`config.mk`:
```
export PLATFORM = asap7
export DESIGN_NAME = pwm_duty_scheduler
export DESIGN_NICKNAME = d
export VERILOG_FILES = /design/src/rtl/pwm_sched_pkg.sv /design/src/rtl/pwm_rr_arbiter.sv /design/src/rtl/pwm_duty_scheduler.sv
export SDC_FILE = /design/constraint.sdc
export NUM_CORES = 1
export LEC_CHECK = 0
export BUFFER_PORTS_ARGS = -buffer_cell BUFx4_ASAP7_75t_R
export CORE_MARGIN = 1
export CORE_UTILIZATION = 54
export CORNER = BC
export DETAILED_ROUTE_END_ITERATION = 10
export PLACE_DENSITY = 0.87
export SLEW_MARGIN = 20
export SYNTH_ARGS = -nofsm -noshare
export SYNTH_HDL_FRONTEND = slang
export SYNTH_SLANG_ARGS = --single-unit
```
`constraint.sdc`:
```
# times in ps, capacitances in fF
create_clock -name clk -period 230 [get_ports clk]
set_input_delay 46 -clock clk [delete_from_list [all_inputs] [get_ports clk]]
set_output_delay 46 -clock clk [all_outputs]
set_load 2 [all_outputs]
```
`src/rtl/pwm_sched_pkg.sv`:
```
`default_nettype none
// +----------------------------------------------------------------------------+
// | Module   : pwm_sched_pkg                                                   |
// | Brief    : Shared FSM encodings and id-width helper for pwm_duty_scheduler |
// | Revision : 1.0                                                             |
// +----------------------------------------------------------------------------+
package pwm_sched_pkg;

    typedef logic [1:0] pwm_sched_state_t;

    localparam pwm_sched_state_t c_st_idle  = 2'd0;
    localparam pwm_sched_state_t c_st_issue = 2'd1;
    localparam pwm_sched_state_t c_st_ack   = 2'd2;

    // Never returns 0 so a single-requester build still has a legal index port.
    function automatic int unsigned pwm_sched_id_width(input int unsigned n);
        return (n > 1) ? $clog2(n) : 1;
    endfunction

endpackage
`default_nettype wire

```
`src/rtl/pwm_rr_arbiter.sv`:
```
`default_nettype none
// +----------------------------------------------------------------------------+
// | Module   : pwm_rr_arbiter                                                  |
// | Brief    : Combinational round-robin pick, search starts at pointer rr     |
// | Revision : 1.0                                                             |
// +----------------------------------------------------------------------------+
module pwm_rr_arbiter
    import pwm_sched_pkg::*;
#(
    parameter int N = 4
) (
    input  logic [N-1:0]                     req,
    input  logic [pwm_sched_id_width(N)-1:0] rr,
    output logic                             valid,
    output logic [pwm_sched_id_width(N)-1:0] winner
);

    localparam int c_idw = pwm_sched_id_width(N);

    logic [c_idw-1:0] w_idx;

    // Scan farthest-first so the candidate nearest to rr overwrites the others.
    always_comb begin
        valid  = |req;
        winner = '0;
        w_idx  = '0;
        for (int k = N - 1; k >= 0; k--) begin
            w_idx = c_idw'((int'(rr) + k) % N);
            if (req[w_idx]) begin
                winner = w_idx;
            end
        end
    end

endmodule
`default_nettype wire

```
`src/rtl/pwm_duty_scheduler.sv`:
```
`default_nettype none
// +----------------------------------------------------------------------------+
// | Module   : pwm_duty_scheduler                                              |
// | Brief    : Round-robin sharing of one PWM duty-update port among N agents; |
// |            optional slew limiting under macro PWM_SCHED_RAMP_EN            |
// | Revision : 1.0                                                             |
// +----------------------------------------------------------------------------+
module pwm_duty_scheduler
    import pwm_sched_pkg::*;
#(
    parameter int R        = 8,
    parameter int N        = 4,
    parameter int MAX_STEP = 16
) (
    input  logic                             clk,
    input  logic                             reset,
    input  logic [N-1:0]                     req,
    input  logic [N*R-1:0]                   req_duty,
    output logic [N-1:0]                     ack,
    output logic                             busy,
    output logic [pwm_sched_id_width(N)-1:0] grant_id,
    output logic [R-1:0]                     pwm_duty,
    output logic                             pwm_ready,
    input  logic                             pwm_done,
    output logic [R-1:0]                     cur_duty
);

    localparam int c_idw = pwm_sched_id_width(N);

    pwm_sched_state_t r_state;
    pwm_sched_state_t w_state_next;

    logic [c_idw-1:0] r_rr;
    logic [c_idw-1:0] r_grant_id;
    logic [R-1:0]     r_target;
    logic [R-1:0]     r_cur_duty;
    logic [R-1:0]     r_pwm_duty;
    logic             r_pwm_ready;

    logic             w_valid;
    logic [c_idw-1:0] w_winner;
    logic [R-1:0]     w_win_duty;
    logic [R-1:0]     w_grant_step;
    logic [R-1:0]     w_next_step;
    logic             w_done_take;
    logic             w_reached;
    logic             w_busy;
    logic [N-1:0]     w_ack;

    pwm_rr_arbiter #(
        .N (N)
    ) u_arbiter (
        .req    (req),
        .rr     (r_rr),
        .valid  (w_valid),
        .winner (w_winner)
    );

    assign w_win_duty  = req_duty[int'(w_winner) * R +: R];
    // A done pulse only counts while a handshake is actually outstanding.
    assign w_done_take = (r_state == c_st_issue) && r_pwm_ready && pwm_done;
    assign w_reached   = (r_pwm_duty == r_target);

`ifdef PWM_SCHED_RAMP_EN
    localparam logic signed [R:0] c_step_s = (R + 1)'(MAX_STEP);
    localparam logic [R-1:0]      c_step   = R'(MAX_STEP);

    // Steps only when the gap exceeds MAX_STEP, so the result can never wrap.
    function automatic logic [R-1:0] f_ramp_step(input logic [R-1:0] tgt,
                                                 input logic [R-1:0] base);
        logic signed [R:0] diff;
        diff = $signed({1'b0, tgt}) - $signed({1'b0, base});
        if (diff > c_step_s) begin
            f_ramp_step = base + c_step;
        end else if (diff < -c_step_s) begin
            f_ramp_step = base - c_step;
        end else begin
            f_ramp_step = tgt;
        end
    endfunction

    assign w_grant_step = f_ramp_step(w_win_duty, r_cur_duty);
    // r_pwm_duty is the value about to become cur_duty on this done pulse.
    assign w_next_step  = f_ramp_step(r_target, r_pwm_duty);
`else
    localparam int c_unused_max_step = MAX_STEP;

    assign w_grant_step = w_win_duty;
    assign w_next_step  = r_target;
`endif

    always_ff @(posedge clk) begin
        if (reset) begin
            r_state <= c_st_idle;
        end else begin
            r_state <= w_state_next;
        end
    end

    always_comb begin
        w_state_next = r_state;
        case (r_state)
            c_st_idle: begin
                if (w_valid) begin
                    w_state_next = c_st_issue;
                end
            end
            c_st_issue: begin
                if (w_done_take && w_reached) begin
                    w_state_next = c_st_ack;
                end
            end
            c_st_ack: begin
                w_state_next = c_st_idle;
            end
            default: begin
                w_state_next = c_st_idle;
            end
        endcase
    end

    always_comb begin
        w_busy = (r_state != c_st_idle);
        w_ack  = '0;
        if (r_state == c_st_ack) begin
            w_ack[r_grant_id] = 1'b1;
        end
    end

    always_ff @(posedge clk) begin
        if (reset) begin
            r_rr        <= '0;
            r_grant_id  <= '0;
            r_target    <= '0;
            r_cur_duty  <= '0;
            r_pwm_duty  <= '0;
            r_pwm_ready <= 1'b0;
        end else begin
            case (r_state)
                c_st_idle: begin
                    if (w_valid) begin
                        r_grant_id  <= w_winner;
                        r_rr        <= (w_winner == c_idw'(N - 1)) ? '0 : w_winner + 1'b1;
                        r_target    <= w_win_duty;
                        r_pwm_duty  <= w_grant_step;
                        r_pwm_ready <= 1'b1;
                    end
                end
                c_st_issue: begin
                    if (w_done_take) begin
                        r_cur_duty  <= r_pwm_duty;
                        r_pwm_ready <= 1'b0;
                        if (!w_reached) begin
                            r_pwm_duty <= w_next_step;
                        end
                    end else if (!r_pwm_ready) begin
                        // Re-arm one cycle after the gap, with the new step already stable.
                        r_pwm_ready <= 1'b1;
                    end
                end
                default: begin
                end
            endcase
        end
    end

    assign ack       = w_ack;
    assign busy      = w_busy;
    assign grant_id  = r_grant_id;
    assign pwm_duty  = r_pwm_duty;
    assign pwm_ready = r_pwm_ready;
    assign cur_duty  = r_cur_duty;

endmodule
`default_nettype wire

```
`asap7_excerpts/config.mk`:
```
# Excerpt of asap7/config.mk
# A value set with ?= is a default, which the design's own settings replace.
export DONT_USE_CELLS          = *x1p*_ASAP7* *xp*_ASAP7*
export DONT_USE_CELLS          += SDF* ICG*
export MIN_ROUTING_LAYER       ?= M2
export MIN_CLK_ROUTING_LAYER   ?= M4
export MAX_ROUTING_LAYER       ?= M7
```
`asap7_excerpts/tech.lef`:
```
# Excerpt of asap7/lef/asap7_tech_1x_201209.lef
LAYER M2
  TYPE ROUTING ;
  DIRECTION HORIZONTAL ;
  WIDTH 0.018 ;
  PITCH 0.045 0.036 ;
END M2
LAYER M3
  TYPE ROUTING ;
  DIRECTION VERTICAL ;
  PITCH 0.036 ;
  WIDTH 0.018 ;
END M3
LAYER M4
  TYPE ROUTING ;
  DIRECTION HORIZONTAL ;
  PITCH 0.048 ;
  WIDTH 0.024 ;
END M4
LAYER M5
  TYPE ROUTING ;
  DIRECTION VERTICAL ;
  PITCH 0.048 ;
  WIDTH 0.024 ;
END M5
LAYER M6
  TYPE ROUTING ;
  DIRECTION HORIZONTAL ;
  PITCH 0.064 ;
  WIDTH 0.032 ;
END M6
LAYER M7
  TYPE ROUTING ;
  DIRECTION VERTICAL ;
  PITCH 0.064 ;
  WIDTH 0.032 ;
  TYPE ROUTING ;
  DIRECTION VERTICAL ;
END M7
# Excerpt of asap7/lef/asap7sc7p5t_28_R_1x_220121a.lef
SITE asap7sc7p5t
  CLASS CORE ;
  SIZE 0.054 BY 0.270 ;
END asap7sc7p5t
```
`asap7_excerpts/setRC.tcl`:
```
# Excerpt of asap7/setRC.tcl
# Resistance in kohm and capacitance in fF, per um of wire. Final timing uses extracted values instead.
set_layer_rc -layer M2 -resistance 4.62311E-02 -capacitance 1.84542E-01
set_layer_rc -layer M3 -resistance 3.63251E-02 -capacitance 1.53955E-01
set_layer_rc -layer M4 -resistance 2.03083E-02 -capacitance 1.89434E-01
set_layer_rc -layer M5 -resistance 1.93005E-02 -capacitance 1.71593E-01
set_layer_rc -layer M6 -resistance 1.18619E-02 -capacitance 1.76146E-01
set_layer_rc -layer M7 -resistance 1.25311E-02 -capacitance 1.47030E-01
set_wire_rc -signal -resistance 3.23151E-02 -capacitance 1.73323E-01
set_wire_rc -clock -resistance 5.13971E-02 -capacitance 1.44549E-01
```
`asap7_excerpts/cells.lib`:
```
/* Parts of the Liberty data used for synthesis and timing (excerpt, values as in the source).
   Cells: for some kinds of gate, the type with the most total area after synthesis (run 1). It also
   covers part of the worst setup path after layout (run 1). Delay tables are given for some arcs of
   that path. Further tables are examples, with their first few index points only. Units and nominal
   conditions, the same in each file, are given once. Everything else is left out. */
/* asap7/lib/NLDM/asap7sc7p5t_AO_RVT_FF_nldm_211120.lib.gz */
library (asap7sc7p5t_AO_RVT_FF_nldm_211120) {
  delay_model : table_lookup;
  capacitive_load_unit (1,ff);
  leakage_power_unit : "1pW";
  time_unit : "1ps";
  voltage_unit : "1V";
  nom_temperature : 0;
  nom_voltage : 0.77;
  operating_conditions (PVT_0P77V_0C) {
    process : 1;
    temperature : 0;
    voltage : 0.77;
  }
  cell (AO211x2_ASAP7_75t_R) {
    area : 0.23328;
    leakage_power () {
      value : 124.736;
    }
    pin (Y) {
      direction : output;
      function : "(A1 * A2) + (B) + (C)";
      max_capacitance : 92.16;
    }
    pin (A1) {
      direction : input;
      capacitance : 0.99904;
    }
    pin (A2) {
      direction : input;
      capacitance : 0.946684;
    }
    pin (B) {
      direction : input;
      capacitance : 0.903784;
    }
    pin (C) {
      direction : input;
      capacitance : 0.944065;
    }
  }
}
/* asap7/lib/NLDM/asap7sc7p5t_INVBUF_RVT_FF_nldm_220122.lib.gz */
library (asap7sc7p5t_INVBUF_RVT_FF_nldm_211120) {
  lu_table_template (delay_template_7x7_x1) {
    variable_1 : input_net_transition;
    variable_2 : total_output_net_capacitance;
  }
  cell (BUFx4_ASAP7_75t_R) {
    area : 0.10206;
    pin (Y) {
      direction : output;
      function : "A";
      max_capacitance : 184.32;
      timing () {
        related_pin : "A";
        timing_sense : positive_unate;
        timing_type : combinational;
        cell_rise (delay_template_7x7_x1) {
          index_1 ("5, 10, 20, 40, 80, 160, 320");
          index_2 ("2.88, 5.76, 11.52, 23.04, 46.08, 92.16, 184.32");
          values ( \
            "17.9418, 20.6091, 25.1072, 33.219, 48.7811, 79.6383, 141.174", \
            "19.4929, 22.2241, 26.7628, 34.855, 50.4022, 81.2992, 142.764", \
            "22.6094, 25.2545, 29.7397, 37.8495, 53.421, 84.278, 145.832", \
            "27.7883, 30.476, 35.002, 43.107, 58.6292, 89.4103, 150.934", \
            "34.7753, 37.6131, 42.2646, 50.5174, 65.9695, 96.7845, 158.318", \
            "43.6238, 46.7362, 51.6279, 59.911, 75.4447, 106.239, 167.872", \
            "54.4614, 57.9455, 63.2893, 71.9323, 87.4687, 118.128, 179.494" \
          );
        }
      }
    }
    pin (A) {
      direction : input;
      capacitance : 0.581966;
    }
  }
}
/* asap7/lib/NLDM/asap7sc7p5t_OA_RVT_FF_nldm_211120.lib.gz */
library (asap7sc7p5t_OA_RVT_FF_nldm_211120) {
  power_lut_template (power_template_7x7_x1) {
    variable_1 : input_transition_time;
    variable_2 : total_output_net_capacitance;
  }
  cell (OA211x2_ASAP7_75t_R) {
    area : 0.11664;
    leakage_power () {
      value : 109.87;
    }
    pin (Y) {
      direction : output;
      function : "(A1 * B * C) + (A2 * B * C)";
      max_capacitance : 92.16;
      internal_power () {
        related_pin : "C";
        when : "(!A1 * A2 * B)";
        rise_power (power_template_7x7_x1) {
          index_1 ("5, 10");
          index_2 ("1.44, 2.88, 5.76");
          values ( \
            "0.241871, 0.248194, 0.257926", \
            "0.239628, 0.245737, 0.255553" \
          );
        }
      }
    }
    pin (A1) {
      direction : input;
      capacitance : 0.541166;
    }
    pin (A2) {
      direction : input;
      capacitance : 0.570419;
    }
    pin (B) {
      direction : input;
      capacitance : 0.437017;
    }
    pin (C) {
      direction : input;
      capacitance : 0.447261;
    }
  }
}
/* asap7/lib/NLDM/asap7sc7p5t_SEQ_RVT_FF_nldm_220123.lib */
library (asap7sc7p5t_SEQ_RVT_FF_nldm_220123) {
  lu_table_template (delay_template_7x7) {
    variable_1 : input_net_transition;
    variable_2 : total_output_net_capacitance;
  }
  power_lut_template (passive_power_template_7x1) {
    variable_1 : input_transition_time;
  }
  cell (DFFHQNx1_ASAP7_75t_R) {
    area : 0.2916;
    leakage_power () {
      value : 150.698;
    }
    pin (QN) {
      direction : output;
      function : "IQN";
      max_capacitance : 46.08;
      timing () {
        related_pin : "CLK";
        timing_sense : non_unate;
        timing_type : rising_edge;
        cell_fall (delay_template_7x7) {
          index_1 ("5, 10, 20, 40, 80, 160, 320");
          index_2 ("0.72, 1.44, 2.88, 5.76, 11.52, 23.04, 46.08");
          values ( \
            "32.221, 35.789, 41.5655, 50.4255, 65.2031, 92.4605, 145.878", \
            "33.746, 37.3171, 43.095, 51.954, 66.7169, 93.9906, 147.409", \
            "36.461, 40.0331, 45.8049, 54.6668, 69.46, 96.7046, 150.123", \
            "40.3932, 43.9543, 49.7248, 58.5865, 73.3693, 100.627, 154.045", \
            "45.564, 49.1282, 54.8955, 63.7651, 78.5317, 105.809, 159.231", \
            "52.3004, 55.8437, 61.6145, 70.4879, 85.2735, 112.537, 165.966", \
            "60.604, 64.1543, 69.9242, 78.7897, 93.5819, 120.861, 174.31" \
          );
        }
      }
    }
    pin (CLK) {
      direction : input;
      capacitance : 0.52201;
      internal_power () {
        when : "(!D * !QN)";
        fall_power (passive_power_template_7x1) {
          index_1 ("5, 10, 20");
          values ( \
            "0.729938, 0.724046, 0.718802" \
          );
        }
      }
    }
    pin (D) {
      direction : input;
      capacitance : 0.62135;
    }
    ff (IQN,IQNN) {
      clocked_on : "CLK";
      next_state : "!D";
    }
  }
}
```
======== Cells and area after synthesis (run 1), for the excerpt's cell types ========
instances and area
  cell type         number  total area (um^2)
  DFFHQNx1          31      9.040
  OA211x2           47      5.482
  AO211x2           8       1.866
  other types (25)  146     13.341
  all cells         232     29.729

======== Slew, load and delay along the final worst setup path (run 1) ========
Extracted parasitics: loads include the wires, and delays are computed at the effective capacitance, not at the whole load.
launch
  kind .................................... register -> output
  launch clock arrival .................... 36.2 ps
arcs
  cell type  timing arc  edge in and out  wire delay to the input (ps)  slew at the input (ps)  fanout  load (fF)  cell delay (ps)
  DFFHQNx1   CLK->QN     rise->fall       0.0                           20.5                    8       8.16       60.3
  INVx1      A->Y        fall->rise       1.3                           52.3                    3       1.98       19.5
  AND4x1     C->Y        rise->rise       0.1                           24.3                    1       0.75       24.0
  BUFx4      A->Y        rise->rise       0.1                           10.6                    1       2.15       19.0
at the end point
  arrival ................................. 160.7 ps
  required time ........................... 184.0 ps
  path slack .............................. 23.3 ps

==> results of run 1 <==
## cell families after synthesis
group / share of synthesized area [%]
xor+xnor: 4.86
buf+inv: 10.5
compound gates: 41.3
flops: 30.4
simple gates: 12.8
## worst max path at each step
stage	startpoint	endpoint	slack (ps)	cells after the start
after global placement	req[1]	pwm_duty[5]$_SDFFE_PP0P_	11	7
after detailed placement	req[1]	pwm_duty[5]$_SDFFE_PP0P_	7	7
after CTS	r_state[1]$_SDFFE_PP0P_	ack[0]	24	3
after floorplan	req[1]	pwm_duty[0]$_SDFFE_PP0P_	25	8
final	r_state[1]$_SDFFE_PP0P_	ack[0]	23	3
after global routing	r_state[1]$_SDFFE_PP0P_	ack[0]	17	3
## cells in the mapped netlist (3+ instances only)
library cell          instances
OA211x2_ASAP7_75t_R          47
DFFHQNx1_ASAP7_75t_R         31
INVx1_ASAP7_75t_R            27
AO21x1_ASAP7_75t_R           19
OA21x2_ASAP7_75t_R           18
NAND2x1_ASAP7_75t_R          16
NOR2x1_ASAP7_75t_R           10
BUFx2_ASAP7_75t_R             9
OAI21x1_ASAP7_75t_R           9
XNOR2x2_ASAP7_75t_R           9
AO211x2_ASAP7_75t_R           8
AND4x1_ASAP7_75t_R            5
BUFx3_ASAP7_75t_R             4
BUFx6f_ASAP7_75t_R            3
## flip-flops by register name (all words and copies together), names as in the netlist
name,count
r_state,2
r_target,8
pwm_duty,8
pwm_ready,1
r_rr,2
grant_id,2
cur_duty,8
## through the flow
stage	cell area, um2	cells	utilization [%]	setup WS (ps)
after floorplan	29.7	232	-	24.7
after global placement	36.7	339	68.5	10.6
after detailed placement	36.7	339	68.5	6.87
after CTS	37.4	347	69.9	23.7
after global routing	37.4	347	69.9	17.2
final	37.4	347	69.9	23.3
## routing by layer
layer | part of all wire [%] | global-route usage, % | up-vias
M1 | - | - | 947
M2 | 39 | 16.0 | 1167
M3 | 45 | 14.8 | 143
M4 | 11 | 3.87 | 26
M5 | 4.1 | 3.31 | 0
M6 | 0 | 0 | 0
M7 | 0 | 0 | -
## cell type report
class | count | area, um2
fill | 274 | 16.1
timing repair buffer | 71 | 7.17
inverter | 29 | 1.31
multi-input combinational | 154 | 17.6
tap | 54 | 1.57
sequential | 31 | 9.04
clock buffer | 8 | 0.744
## report_power, final
group          leakage, nW  internal, mW  switching (mW)
Sequential            5.00         0.240          0.0276
Clock                0.533        0.0694          0.0672
Combinational         17.9         0.169           0.117
## critical path: cells and delay by family (launching register included)
family | cells | cell delay, ps
buffers and inverters | 2 | 38
AND/OR/NAND/NOR | 1 | 24
flip-flops | 1 | 60
==> metrics.cfg, run 1 <==
[logic_synthesis]
synthesis.area_per_instance_um2 = 0.128
syn-num-nets = 271
netlist_top_cells_area = DFFHQNx1_ASAP7_75t_R 30%, OA211x2_ASAP7_75t_R 18%, AO211x2_ASAP7_75t_R 6.3%, OA21x2_ASAP7_75t_R 6.2%, AO21x1_ASAP7_75t_R 5.6%
yosys_register_bits = 31
postSynth.topFlopCell = DFFHQNx1_ASAP7_75t_R
synth_top_area_cell = DFFHQNx1_ASAP7_75t_R
count_of_synthesis_stage_warnings_from_yosys = 1
synthCells = 232
synth.lib_cells_used.distinct = 28
synth-async-reset-ratio_pct = 0
sequential_element_share_of_the_synthesized_area_pct = 30.4
synth_area_um2 = 29.7
synth_top_area_share_pct = 30.4

[worst_setup_path]
worst_path_max_delay_cell = DFFHQNx1_ASAP7_75t_R
path_cells = INVx1, AND4x1, BUFx4
criticalPathCategory = flip-flop to output port
timing.rr.start = r_rr[1]$_SDFFE_PP0P_
timing.critical_path.to_type = output port
r2r_slack_ps = 25
reg2reg_depth = 7
cpPeakStageDelay_ps = 60
critPathArrivalTime_ps = 161
critPathRequiredTime_ps = 184
crit_fanout = 8
critPathLaunchType = flip-flop
timing.rr.end = pwm_duty[5]$_SDFFE_PP0P_

[power]
power.total_mw = 0.689
power.ir.vdd_worst_v = 0.00373
leakagePower_nw = 23.4
power.density_nw_per_um2 = 18400

[clock_network]
cts_buffers = 5
cts_setup_buffers = 0
postCtsHoldBufs = 0
cts_repair_resize_count = 0
cts_tree = done
clock_tree.buffer_depth = 2
insertion_delay_ps = 37
clk_pin_slew_worst_paths_ps = 21
cts-htree-levels = 2
clock_root_buffer_master = BUFx2_ASAP7_75t_R
cts_sinks = 31

[final_layout]
final_nets = 331
area_delta_synth_final_pct = 25.8
most_common_library_cell_in_the_layout_ignoring_fill_and_taps = BUFx4_ASAP7_75t_R
antenna-diode-count = 0
drive_above_1_share_pct = 57.7
commonest_cells_after_routing_fill_and_taps_aside = 62 x BUFx4_ASAP7_75t_R, 47 x OA211x2_ASAP7_75t_R, 31 x DFFHQNx1_ASAP7_75t_R

[sta]
rsz_0062_raised_after_global_routing = no
timing_max_transition_violations_final = 0
period_share_pct = 89.9
maxClockFrequency_ghz = 4.84
hold-worst-slack_ps = 27.0
layout_min_cycle_time_ps = 207
max-slew-margin-rel_pct = 81.2
fin_worst_skew_ps = 3.36
timing_hold_violations_final = 0
setup_viol_count_final = 0
worst_pin_slew_ps = 60.1
fin_setup_tns_ps = 0

[route]
drt_first_pass_iters = 4
route.detailed.vias_per_inst = 6.58
detail_route.wirelength.m2_um = 211
vias = 2283
drt_iter0_markers = 39
remaining_drc_errors = 0
routed-wl-m3_um = 244
wl_m4_um = 61
detail_route.wl_per_cell_um = 1.56
detail_route.wirelength_um = 540
antenna_violating_nets_post_route = 0

[global_routing]
grt_pass1_wl_um = 909
grt_usage_pct = 7.78
first_global_vias = 2162
grt_max_degree = 22
grt_overflow = 0

[hold_path]
hold_end = grant_id[0]$_SDFFE_PP0P_
hold-path-cell-count = 2
min-delay-path-class = primary input to flip-flop
worst_hold_startpoint = reset

[outcome]
status = completed

[floorplan]
core.rowCount = 27
number_of_top_level_design_ports = 63
die_h_um = 9.42
die_width_um = 9.42
die-area_um2 = 88.7
fp.coreArea_um2 = 53.5
floorplan.initialDensity_pct = 55.5

[run]
max_cap_violations = 0

[place]
place.port_buffers = 62
detailed_place_hpwl_um = 442
routabilityCongestion = 0.521

No activity file was read; power rests on OpenSTA's default activity.
==> run 2, diff against run 1 <==
--- a/config.mk
+++ b/config.mk
@@ -14,4 +14,6 @@
 export SLEW_MARGIN = 20
 export SYNTH_ARGS = -nofsm -noshare
 export SYNTH_HDL_FRONTEND = slang
+export SYNTH_HIERARCHICAL = 1
+export SYNTH_MINIMUM_KEEP_SIZE = 0
 export SYNTH_SLANG_ARGS = --single-unit
==> run 2 against run 1 <==
  * The run now ends with negative setup slack unresolved
  * Clock skew is 0.39 ps lower
  * Final cell count grew 2.6%
  * First-iteration DRC count grew 36%
  * Area after synthesis is essentially flat
  * Register-to-register slack got worse by 29 ps
  * Fmax shrank 11%
  * Worst hold slack improved by 3.1 ps
  * Via count shrank 2.1%
  * Flip-flop and latch count is the same
  * Critical path depth rose by 7
  * Sequential power about the same
  * Combinational power down 1%
==> metrics.cfg, run 2 <==
[clock_network]
cts_sinks = 31  ; unchanged
clk_pin_slew_worst_paths_ps = 21  ; about the same
cts_buffers = 5  ; unchanged
insertion_delay_ps = 37  ; about the same
clock_root_buffer_master = BUFx2_ASAP7_75t_R
cts_tree = done
cts-htree-levels = 2  ; unchanged
clock_tree.buffer_depth = 2  ; unchanged

[worst_setup_path]
r2r_slack_ps = -3  ; -29 ps
reg2reg_depth = 10  ; +3
criticalPathCategory = flip-flop to flip-flop
critPathArrivalTime_ps = 258  ; +98 ps
timing.critical_path.to_type = flip-flop
critPathRequiredTime_ps = 255  ; +71 ps
timing.rr.end = pwm_duty[6]$_SDFFE_PP0P_
timing.rr.start = r_rr[1]$_SDFFE_PP0P_
critPathLaunchType = flip-flop
crit_fanout = 8  ; unchanged

[final_layout]
most_common_library_cell_in_the_layout_ignoring_fill_and_taps = BUFx4_ASAP7_75t_R
final-instance-count-excl-fill = 356  ; +2.6%
final_cell_area_um2 = 37.5  ; +0.23%
final_nets = 341  ; +3.0%
antenna-diode-count = 0  ; unchanged
commonest_cells_after_routing_fill_and_taps_aside = 62 x BUFx4_ASAP7_75t_R, 36 x OA211x2_ASAP7_75t_R, 34 x INVx1_ASAP7_75t_R
area_delta_synth_final_pct = 26.0
drive_above_1_share_pct = 53.6  ; -4.0 points

[sta]
timing_max_transition_violations_final = 0  ; unchanged
rsz_0062_raised_after_global_routing = yes
setup_viol_count_final = 7  ; +7
fin_setup_tns_ps = -16.2  ; -16.2 ps
layout_min_cycle_time_ps = 233  ; +26.7 ps
fin_worst_skew_ps = 2.97  ; -0.391 ps
worst_pin_slew_ps = 69.5  ; +9.33 ps
max-slew-margin-rel_pct = 78.3  ; -2.9 points
maxClockFrequency_ghz = 4.28  ; -11%
setup_ws_ps = -3.40  ; -26.7 ps
timing_hold_violations_final = 0  ; unchanged
period_share_pct = 101  ; +12 points

[route]
vias = 2236  ; -2.1%
detail_route.wirelength.m2_um = 230  ; +9.0%
detail_route.wl_per_cell_um = 1.58  ; +1.8%
drt_iter0_markers = 53  ; +36%
drt_first_pass_iters = 2  ; -2
routed-wl-m3_um = 248  ; +1.6%
route.detailed.vias_per_inst = 6.28  ; -4.5%
detail_route.wirelength_um = 564  ; +4.4%
wl_m4_um = 65  ; +6.6%
remaining_drc_errors = 0  ; unchanged
antenna_violating_nets_post_route = 0  ; unchanged

[power]
leakagePower_nw = 23.6  ; +0.76%
power.density_nw_per_um2 = 18200  ; -1.3%
power.ir.vdd_worst_v = 0.00322  ; -14%
power.total_mw = 0.682  ; -1.1%

[outcome]
violations_in_the_final_reports = negative setup slack
status = finished with violations

[place]
routabilityCongestion = 0.512  ; -1.6%
dpl-instance-area_um2 = 36.5  ; -0.32%
post-place-cells = 347  ; +2.4%
detailed_place_hpwl_um = 453  ; +2.5%
post-place-ws_ps = -9.86  ; -16.7 ps
place.port_buffers = 62  ; unchanged

[logic_synthesis]
synth_area_um2 = 29.8  ; about the same
synthTopCellsByCount = 36 x INVx1_ASAP7_75t_R, 36 x OA211x2_ASAP7_75t_R, 31 x DFFHQNx1_ASAP7_75t_R, 28 x NAND2x1_ASAP7_75t_R, 17 x AOI211x1_ASAP7_75t_R
synth.lib_cells_used.distinct = 30  ; +7.1%
synth_top_area_cell = DFFHQNx1_ASAP7_75t_R
sequential_element_share_of_the_synthesized_area_pct = 30.4  ; about the same
synth-async-reset-ratio_pct = 0  ; unchanged
yosys_register_bits = 31  ; unchanged
syn-num-nets = 278  ; +2.6%
synthesis.area_per_instance_um2 = 0.125  ; -2.8%
synthCells = 239  ; +3.0%
postSynth.topFlopCell = DFFHQNx1_ASAP7_75t_R
count_of_synthesis_stage_warnings_from_yosys = 33  ; +32
netlist_top_cells_area = DFFHQNx1_ASAP7_75t_R 30%, OA211x2_ASAP7_75t_R 14%, AOI211x1_ASAP7_75t_R 10%, NAND2x1_ASAP7_75t_R 8.2%, INVx1_ASAP7_75t_R 5.3%
synth_top_area_share_pct = 30.4  ; about the same

[floorplan]
die_width_um = 9.42  ; about the same
die_h_um = 9.42  ; about the same
floorplan.initialDensity_pct = 55.6  ; about the same
core.rowCount = 27  ; unchanged
number_of_top_level_design_ports = 63  ; unchanged
die-area_um2 = 88.8  ; about the same
fp.coreArea_um2 = 53.5  ; unchanged

[hold_path]
min-delay-path-class = primary input to flip-flop
hold-path-cell-count = 2  ; unchanged
worst_hold_startpoint = reset
hold_end = pwm_duty[6]$_SDFFE_PP0P_

[run]
max_cap_violations = 0  ; unchanged

[global_routing]
grt_max_degree = 24  ; +9.1%
grt_pass1_wl_um = 948  ; +4.3%
grt_overflow = 0  ; unchanged
first_global_vias = 2123  ; -1.8%
grt_usage_pct = 8.28  ; +0.50 points

[run 2: cell type report]
| cell class | instances | area [um2] |
|---|---|---|
| clock buffers | 7 | 0.714 |
| repair buffers | 72 | 7.35 |
| well taps | 54 | 1.57 |
| multi-input cells | 144 | 16.4 |
| fillers | 267 | 16.1 |
| inverters | 48 | 2.39 |
| flip-flops and latches | 31 | 9.04 |
[run 2: stage by stage]
stage	hold WS (ps)	util (%)
final	30.1	70.0
after CTS	30.8	69.7
after global placement	40.5	68.2
after detailed placement	40.3	68.2
after floorplan	39.0	-
after global routing	29.6	70.0
[run 2: repair_timing]
item | in CTS | in global routing
setup buffers | 0 | 0
pin swaps | 12 | 13
cloned | 0 | 2
endpoints found under the setup margin | 8 | 8
hold buffers | 0 | 0
gates resized for setup | 3 | 0
[run 2: how the worst max path moves through the flow]
| stage | start | end | slack (ps) | cells after the start |
|---|---|---|---|---|
| 6_report | r_rr[1]$_SDFFE_PP0P_ | pwm_duty[6]$_SDFFE_PP0P_ | -3 | 10 |
| 5_1_grt | r_rr[1]$_SDFFE_PP0P_ | pwm_duty[0]$_SDFFE_PP0P_ | -8 | 10 |
| 4_1_cts | r_rr[1]$_SDFFE_PP0P_ | pwm_duty[6]$_SDFFE_PP0P_ | -2 | 10 |
| 3_5_place_dp | req[0] | pwm_duty[5]$_SDFFE_PP0P_ | -10 | 9 |
| 3_3_place_gp | req[0] | pwm_duty[6]$_SDFFE_PP0P_ | -7 | 10 |
| 2_1_floorplan | r_rr[1]$_SDFFE_PP0P_ | pwm_duty[4]$_SDFFE_PP0P_ | 0.8 | 11 |
[run 2: worst max-delay path, stage by stage (launching register included)]
cell and delay [ps]:
DFFHQNx1_ASAP7_75t_R 42, INVx2_ASAP7_75t_R 14, AO21x1_ASAP7_75t_R 19, AOI21x1_ASAP7_75t_R 9, OA22x2_ASAP7_75t_R 24, BUFx6f_ASAP7_75t_R 19, NAND2x1_ASAP7_75t_R 6, OA211x2_ASAP7_75t_R 28
OR3x1_ASAP7_75t_R 21, OA211x2_ASAP7_75t_R 27, AOI211x1_ASAP7_75t_R 10
[run 2: logic make-up after synthesis]
logic type             Yosys count  synth area share, %
flip-flops                      31                 30.4
XOR/XNOR                         9                 4.85
AND/OR/NAND/NOR                 64                 20.0
buffers and inverters           64                 14.5
AO/OA/AOI/OAI                   71                 30.3
[run 2: layer usage]
metal | vias up | track usage (%) | share of wire, %
M7 | - | 0 | 0
M6 | 0 | 0 | 0
M5 | 0 | 3.02 | 3.5
M4 | 21 | 4.38 | 12
M3 | 121 | 14.6 | 44
M2 | 1154 | 18.7 | 41
M1 | 940 | - | -
[run 2: where the power goes]
part | internal, mW | switching, mW | leakage (nW) | total (mW)
clock network | 0.0688 | 0.0683 | 0.533 | 0.137
registers | 0.237 | 0.0271 | 4.99 | 0.264
logic | 0.166 | 0.115 | 18.1 | 0.281
==> run 3, diff against run 2 <==
--- a/config.mk
+++ b/config.mk
@@ -6,11 +6,12 @@
 export NUM_CORES = 1
 export LEC_CHECK = 0
 export BUFFER_PORTS_ARGS = -buffer_cell BUFx4_ASAP7_75t_R
-export CORE_MARGIN = 1
+export CORE_MARGIN = 0.5
 export CORE_UTILIZATION = 54
 export CORNER = BC
 export DETAILED_ROUTE_END_ITERATION = 10
 export PLACE_DENSITY = 0.87
+export REMOVE_ABC_BUFFERS = 1
 export SLEW_MARGIN = 20
 export SYNTH_ARGS = -nofsm -noshare
 export SYNTH_HDL_FRONTEND = slang
==> run 3 against run 2 <==
  * The run still ends with negative setup slack unresolved
  * Sequential power about the same
  * First-iteration DRC count shrank 3.8%
  * Total power decreased by 0.65%
  * Fmax increased by 0.67%
  * Final cell count shrank 0.56%
  * Register-to-register slack improved by 2 ps
  * Combinational power hardly changed
  * Wire length is 10% lower
  * Non-clock buffer count shrank 2
  * Critical path type unchanged
==> metrics.cfg, run 3 (synthesis gave the netlist of run 2 again) <==
[route]
remaining_drc_errors = 0  ; unchanged
detail_route.wl_per_cell_um = 1.43  ; -9.8%
routed-wl-m3_um = 244  ; -1.6%
route.detailed.vias_per_inst = 6.23  ; -0.83%
drt_first_pass_iters = 3  ; +1
antenna_violating_nets_post_route = 0  ; unchanged
detail_route.wirelength.m2_um = 202  ; -12%
wl_m4_um = 45  ; -31%
vias = 2205  ; -1.4%
drt_iter0_markers = 51  ; -3.8%
detail_route.wirelength_um = 506  ; -10%

[clock_network]
cts-htree-levels = 2  ; unchanged
clock_tree.buffer_depth = 2  ; unchanged
cts_buffers = 5  ; unchanged
insertion_delay_ps = 36  ; about the same
clock_root_buffer_master = BUFx2_ASAP7_75t_R
clk_pin_slew_worst_paths_ps = 21  ; about the same
cts_tree = done
cts_sinks = 31  ; unchanged

[worst_setup_path]
reg2reg_depth = 10  ; unchanged
critPathLaunchType = flip-flop
worst_path_max_delay_cell = DFFHQNx1_ASAP7_75t_R
crit_fanout = 6  ; -2
critPathRequiredTime_ps = 254  ; about the same
criticalPathCategory = flip-flop to flip-flop
r2r_slack_ps = -2  ; +2 ps
timing.rr.start = r_rr[1]$_SDFFE_PP0P_
cpPeakStageDelay_ps = 41  ; about the same
critPathArrivalTime_ps = 256  ; -3 ps
timing.rr.end = pwm_duty[7]$_SDFFE_PP0P_
crit_path_frequent_cell = OA211x2_ASAP7_75t_R
timing.critical_path.buf_inv = 2  ; unchanged
path_delay_family = compound AO/OA/AOI/OAI gates
timing.critical_path.to_type = flip-flop
path_cells = INVx2, AO21x1, AOI21x1, OA22x2, BUFx3, NAND2x1, OA211x2, OR3x1, OA211x2, AOI211x1

[final_layout]
commonest_cells_after_routing_fill_and_taps_aside = 62 x BUFx4_ASAP7_75t_R, 36 x OA211x2_ASAP7_75t_R, 34 x INVx1_ASAP7_75t_R
final-instance-count-excl-fill = 354  ; -0.56%
layout_fillers = 299  ; +12%
most_common_library_cell_in_the_layout_ignoring_fill_and_taps = BUFx4_ASAP7_75t_R
final_nets = 339  ; -0.59%
drive_above_1_share_pct = 53.3  ; -0.31 points
area_delta_synth_final_pct = 25.5
antenna-diode-count = 0  ; unchanged

[sta]
fin_worst_skew_ps = 3.14  ; +0.173 ps
timing_hold_violations_final = 0  ; unchanged
period_share_pct = 101  ; -0.68 points
layout_min_cycle_time_ps = 232  ; -1.56 ps
setup_viol_count_final = 4  ; -3
rsz_0062_raised_after_global_routing = yes
hold-worst-slack_ps = 31.4  ; +1.28 ps
max-slew-margin-rel_pct = 77.9  ; -0.37 points
worst_pin_slew_ps = 70.6  ; +1.17 ps
timing_max_transition_violations_final = 0  ; unchanged
setup_ws_ps = -1.84  ; +1.56 ps
maxClockFrequency_ghz = 4.31  ; +0.67%

[run]
max_cap_violations = 0  ; unchanged

[hold_path]
min-delay-path-class = primary input to flip-flop
worst_hold_startpoint = reset
hold_end = pwm_duty[6]$_SDFFE_PP0P_
hold-path-cell-count = 2  ; unchanged

[place]
routabilityCongestion = 0.490  ; -4.4%
place.port_buffers = 62  ; unchanged
post-place-cells = 345  ; -0.58%
post-place-ws_ps = -11.7  ; -1.79 ps
detailed_place_hpwl_um = 408  ; -10%

[global_routing]
grt_max_degree = 24  ; unchanged
grt_pass1_wl_um = 860  ; -9.3%
grt_usage_pct = 9.39  ; +1.1 points
first_global_vias = 2056  ; -3.2%
grt_overflow = 0  ; unchanged

[power]
power.ir.vdd_worst_v = 0.00388  ; +21%
power.density_nw_per_um2 = 18100  ; -0.26%
leakagePower_nw = 23.5  ; -0.38%

[outcome]
violations_in_the_final_reports = negative setup slack
status = finished with violations

[floorplan]
number_of_top_level_design_ports = 63  ; unchanged
die_h_um = 8.42  ; -11%
fp.coreArea_um2 = 53.5  ; unchanged
floorplan.initialDensity_pct = 55.6  ; unchanged
core.rowCount = 27  ; unchanged
die-area_um2 = 70.9  ; -20%
die_width_um = 8.42  ; -11%

[run 3: worst reg2reg max path, stage delays in order (launching register included)]
cell	delay, ps
DFFHQNx1_ASAP7_75t_R	41
INVx2_ASAP7_75t_R	13
AO21x1_ASAP7_75t_R	19
AOI21x1_ASAP7_75t_R	9
OA22x2_ASAP7_75t_R	22
BUFx3_ASAP7_75t_R	20
NAND2x1_ASAP7_75t_R	7
OA211x2_ASAP7_75t_R	26
OR3x1_ASAP7_75t_R	21
OA211x2_ASAP7_75t_R	28
AOI211x1_ASAP7_75t_R	10
[run 3: cell type report]
| class | instances | area (um2) | area share (%) |
|---|---|---|---|
| Multi-Input combinational cell | 144 | 16.4 | 44.0 |
| Sequential cell | 31 | 9.04 | 24.2 |
| Timing Repair Buffer | 70 | 7.20 | 19.3 |
| Inverter | 48 | 2.39 | 6.40 |
| Tap cell | 54 | 1.57 | 4.22 |
| Clock buffer | 7 | 0.714 | 1.91 |
[run 3: routing by layer]
metal	vias up	part of all wire [%]	track usage [%]
M6	0	0	0
M3	120	48	18.7
M5	0	2.6	2.39
M7	-	0	0
M4	29	8.9	2.95
M1	936	-	-
M2	1120	40	21.5
[run 3: worst max path at each step]
| stage | startpoint | to | slack [ps] | cells after the start |
|---|---|---|---|---|
| floorplan | r_rr[1]$_SDFFE_PP0P_ | pwm_duty[0]$_SDFFE_PP0P_ | -9 | 9 |
| global placement | req[2] | pwm_duty[7]$_SDFFE_PP0P_ | -9 | 9 |
| detailed placement | req[2] | pwm_duty[3]$_SDFFE_PP0P_ | -12 | 9 |
| CTS | r_rr[1]$_SDFFE_PP0P_ | pwm_duty[7]$_SDFFE_PP0P_ | -1 | 10 |
| global route | r_rr[1]$_SDFFE_PP0P_ | pwm_duty[6]$_SDFFE_PP0P_ | -9 | 10 |
| finish | r_rr[1]$_SDFFE_PP0P_ | pwm_duty[7]$_SDFFE_PP0P_ | -2 | 10 |
[run 3: power by group]
| part | switching, mW | leakage, nW | total (mW) | internal [mW] |
|---|---|---|---|---|
| sequential | 0.0265 | 4.99 | 0.263 | 0.237 |
| combinational | 0.113 | 18.0 | 0.279 | 0.165 |
| clock | 0.0666 | 0.533 | 0.135 | 0.0688 |
| total | 0.207 | 23.5 | 0.677 | 0.471 |
[run 3: stage by stage]
step	utilization [%]	power, mW	TNS (ps)	area [um2]
2_1_floorplan	-	0.466	-75.9	27.8
3_3_place_gp	67.9	0.542	-66.2	36.4
3_5_place_dp	67.9	0.545	-85.0	36.4
4_1_cts	69.6	0.677	-2.75	37.3
5_1_grt	69.7	0.696	-51.9	37.3
6_report	69.7	0.677	-6.16	37.3
[run 3: what timing repair did]
item	4_1_cts	5_1_grt
resized for setup	3	0
hold buffers	0	0
pin swaps	12	1
setup buffers	1	1
setup endpoints to repair	8	8
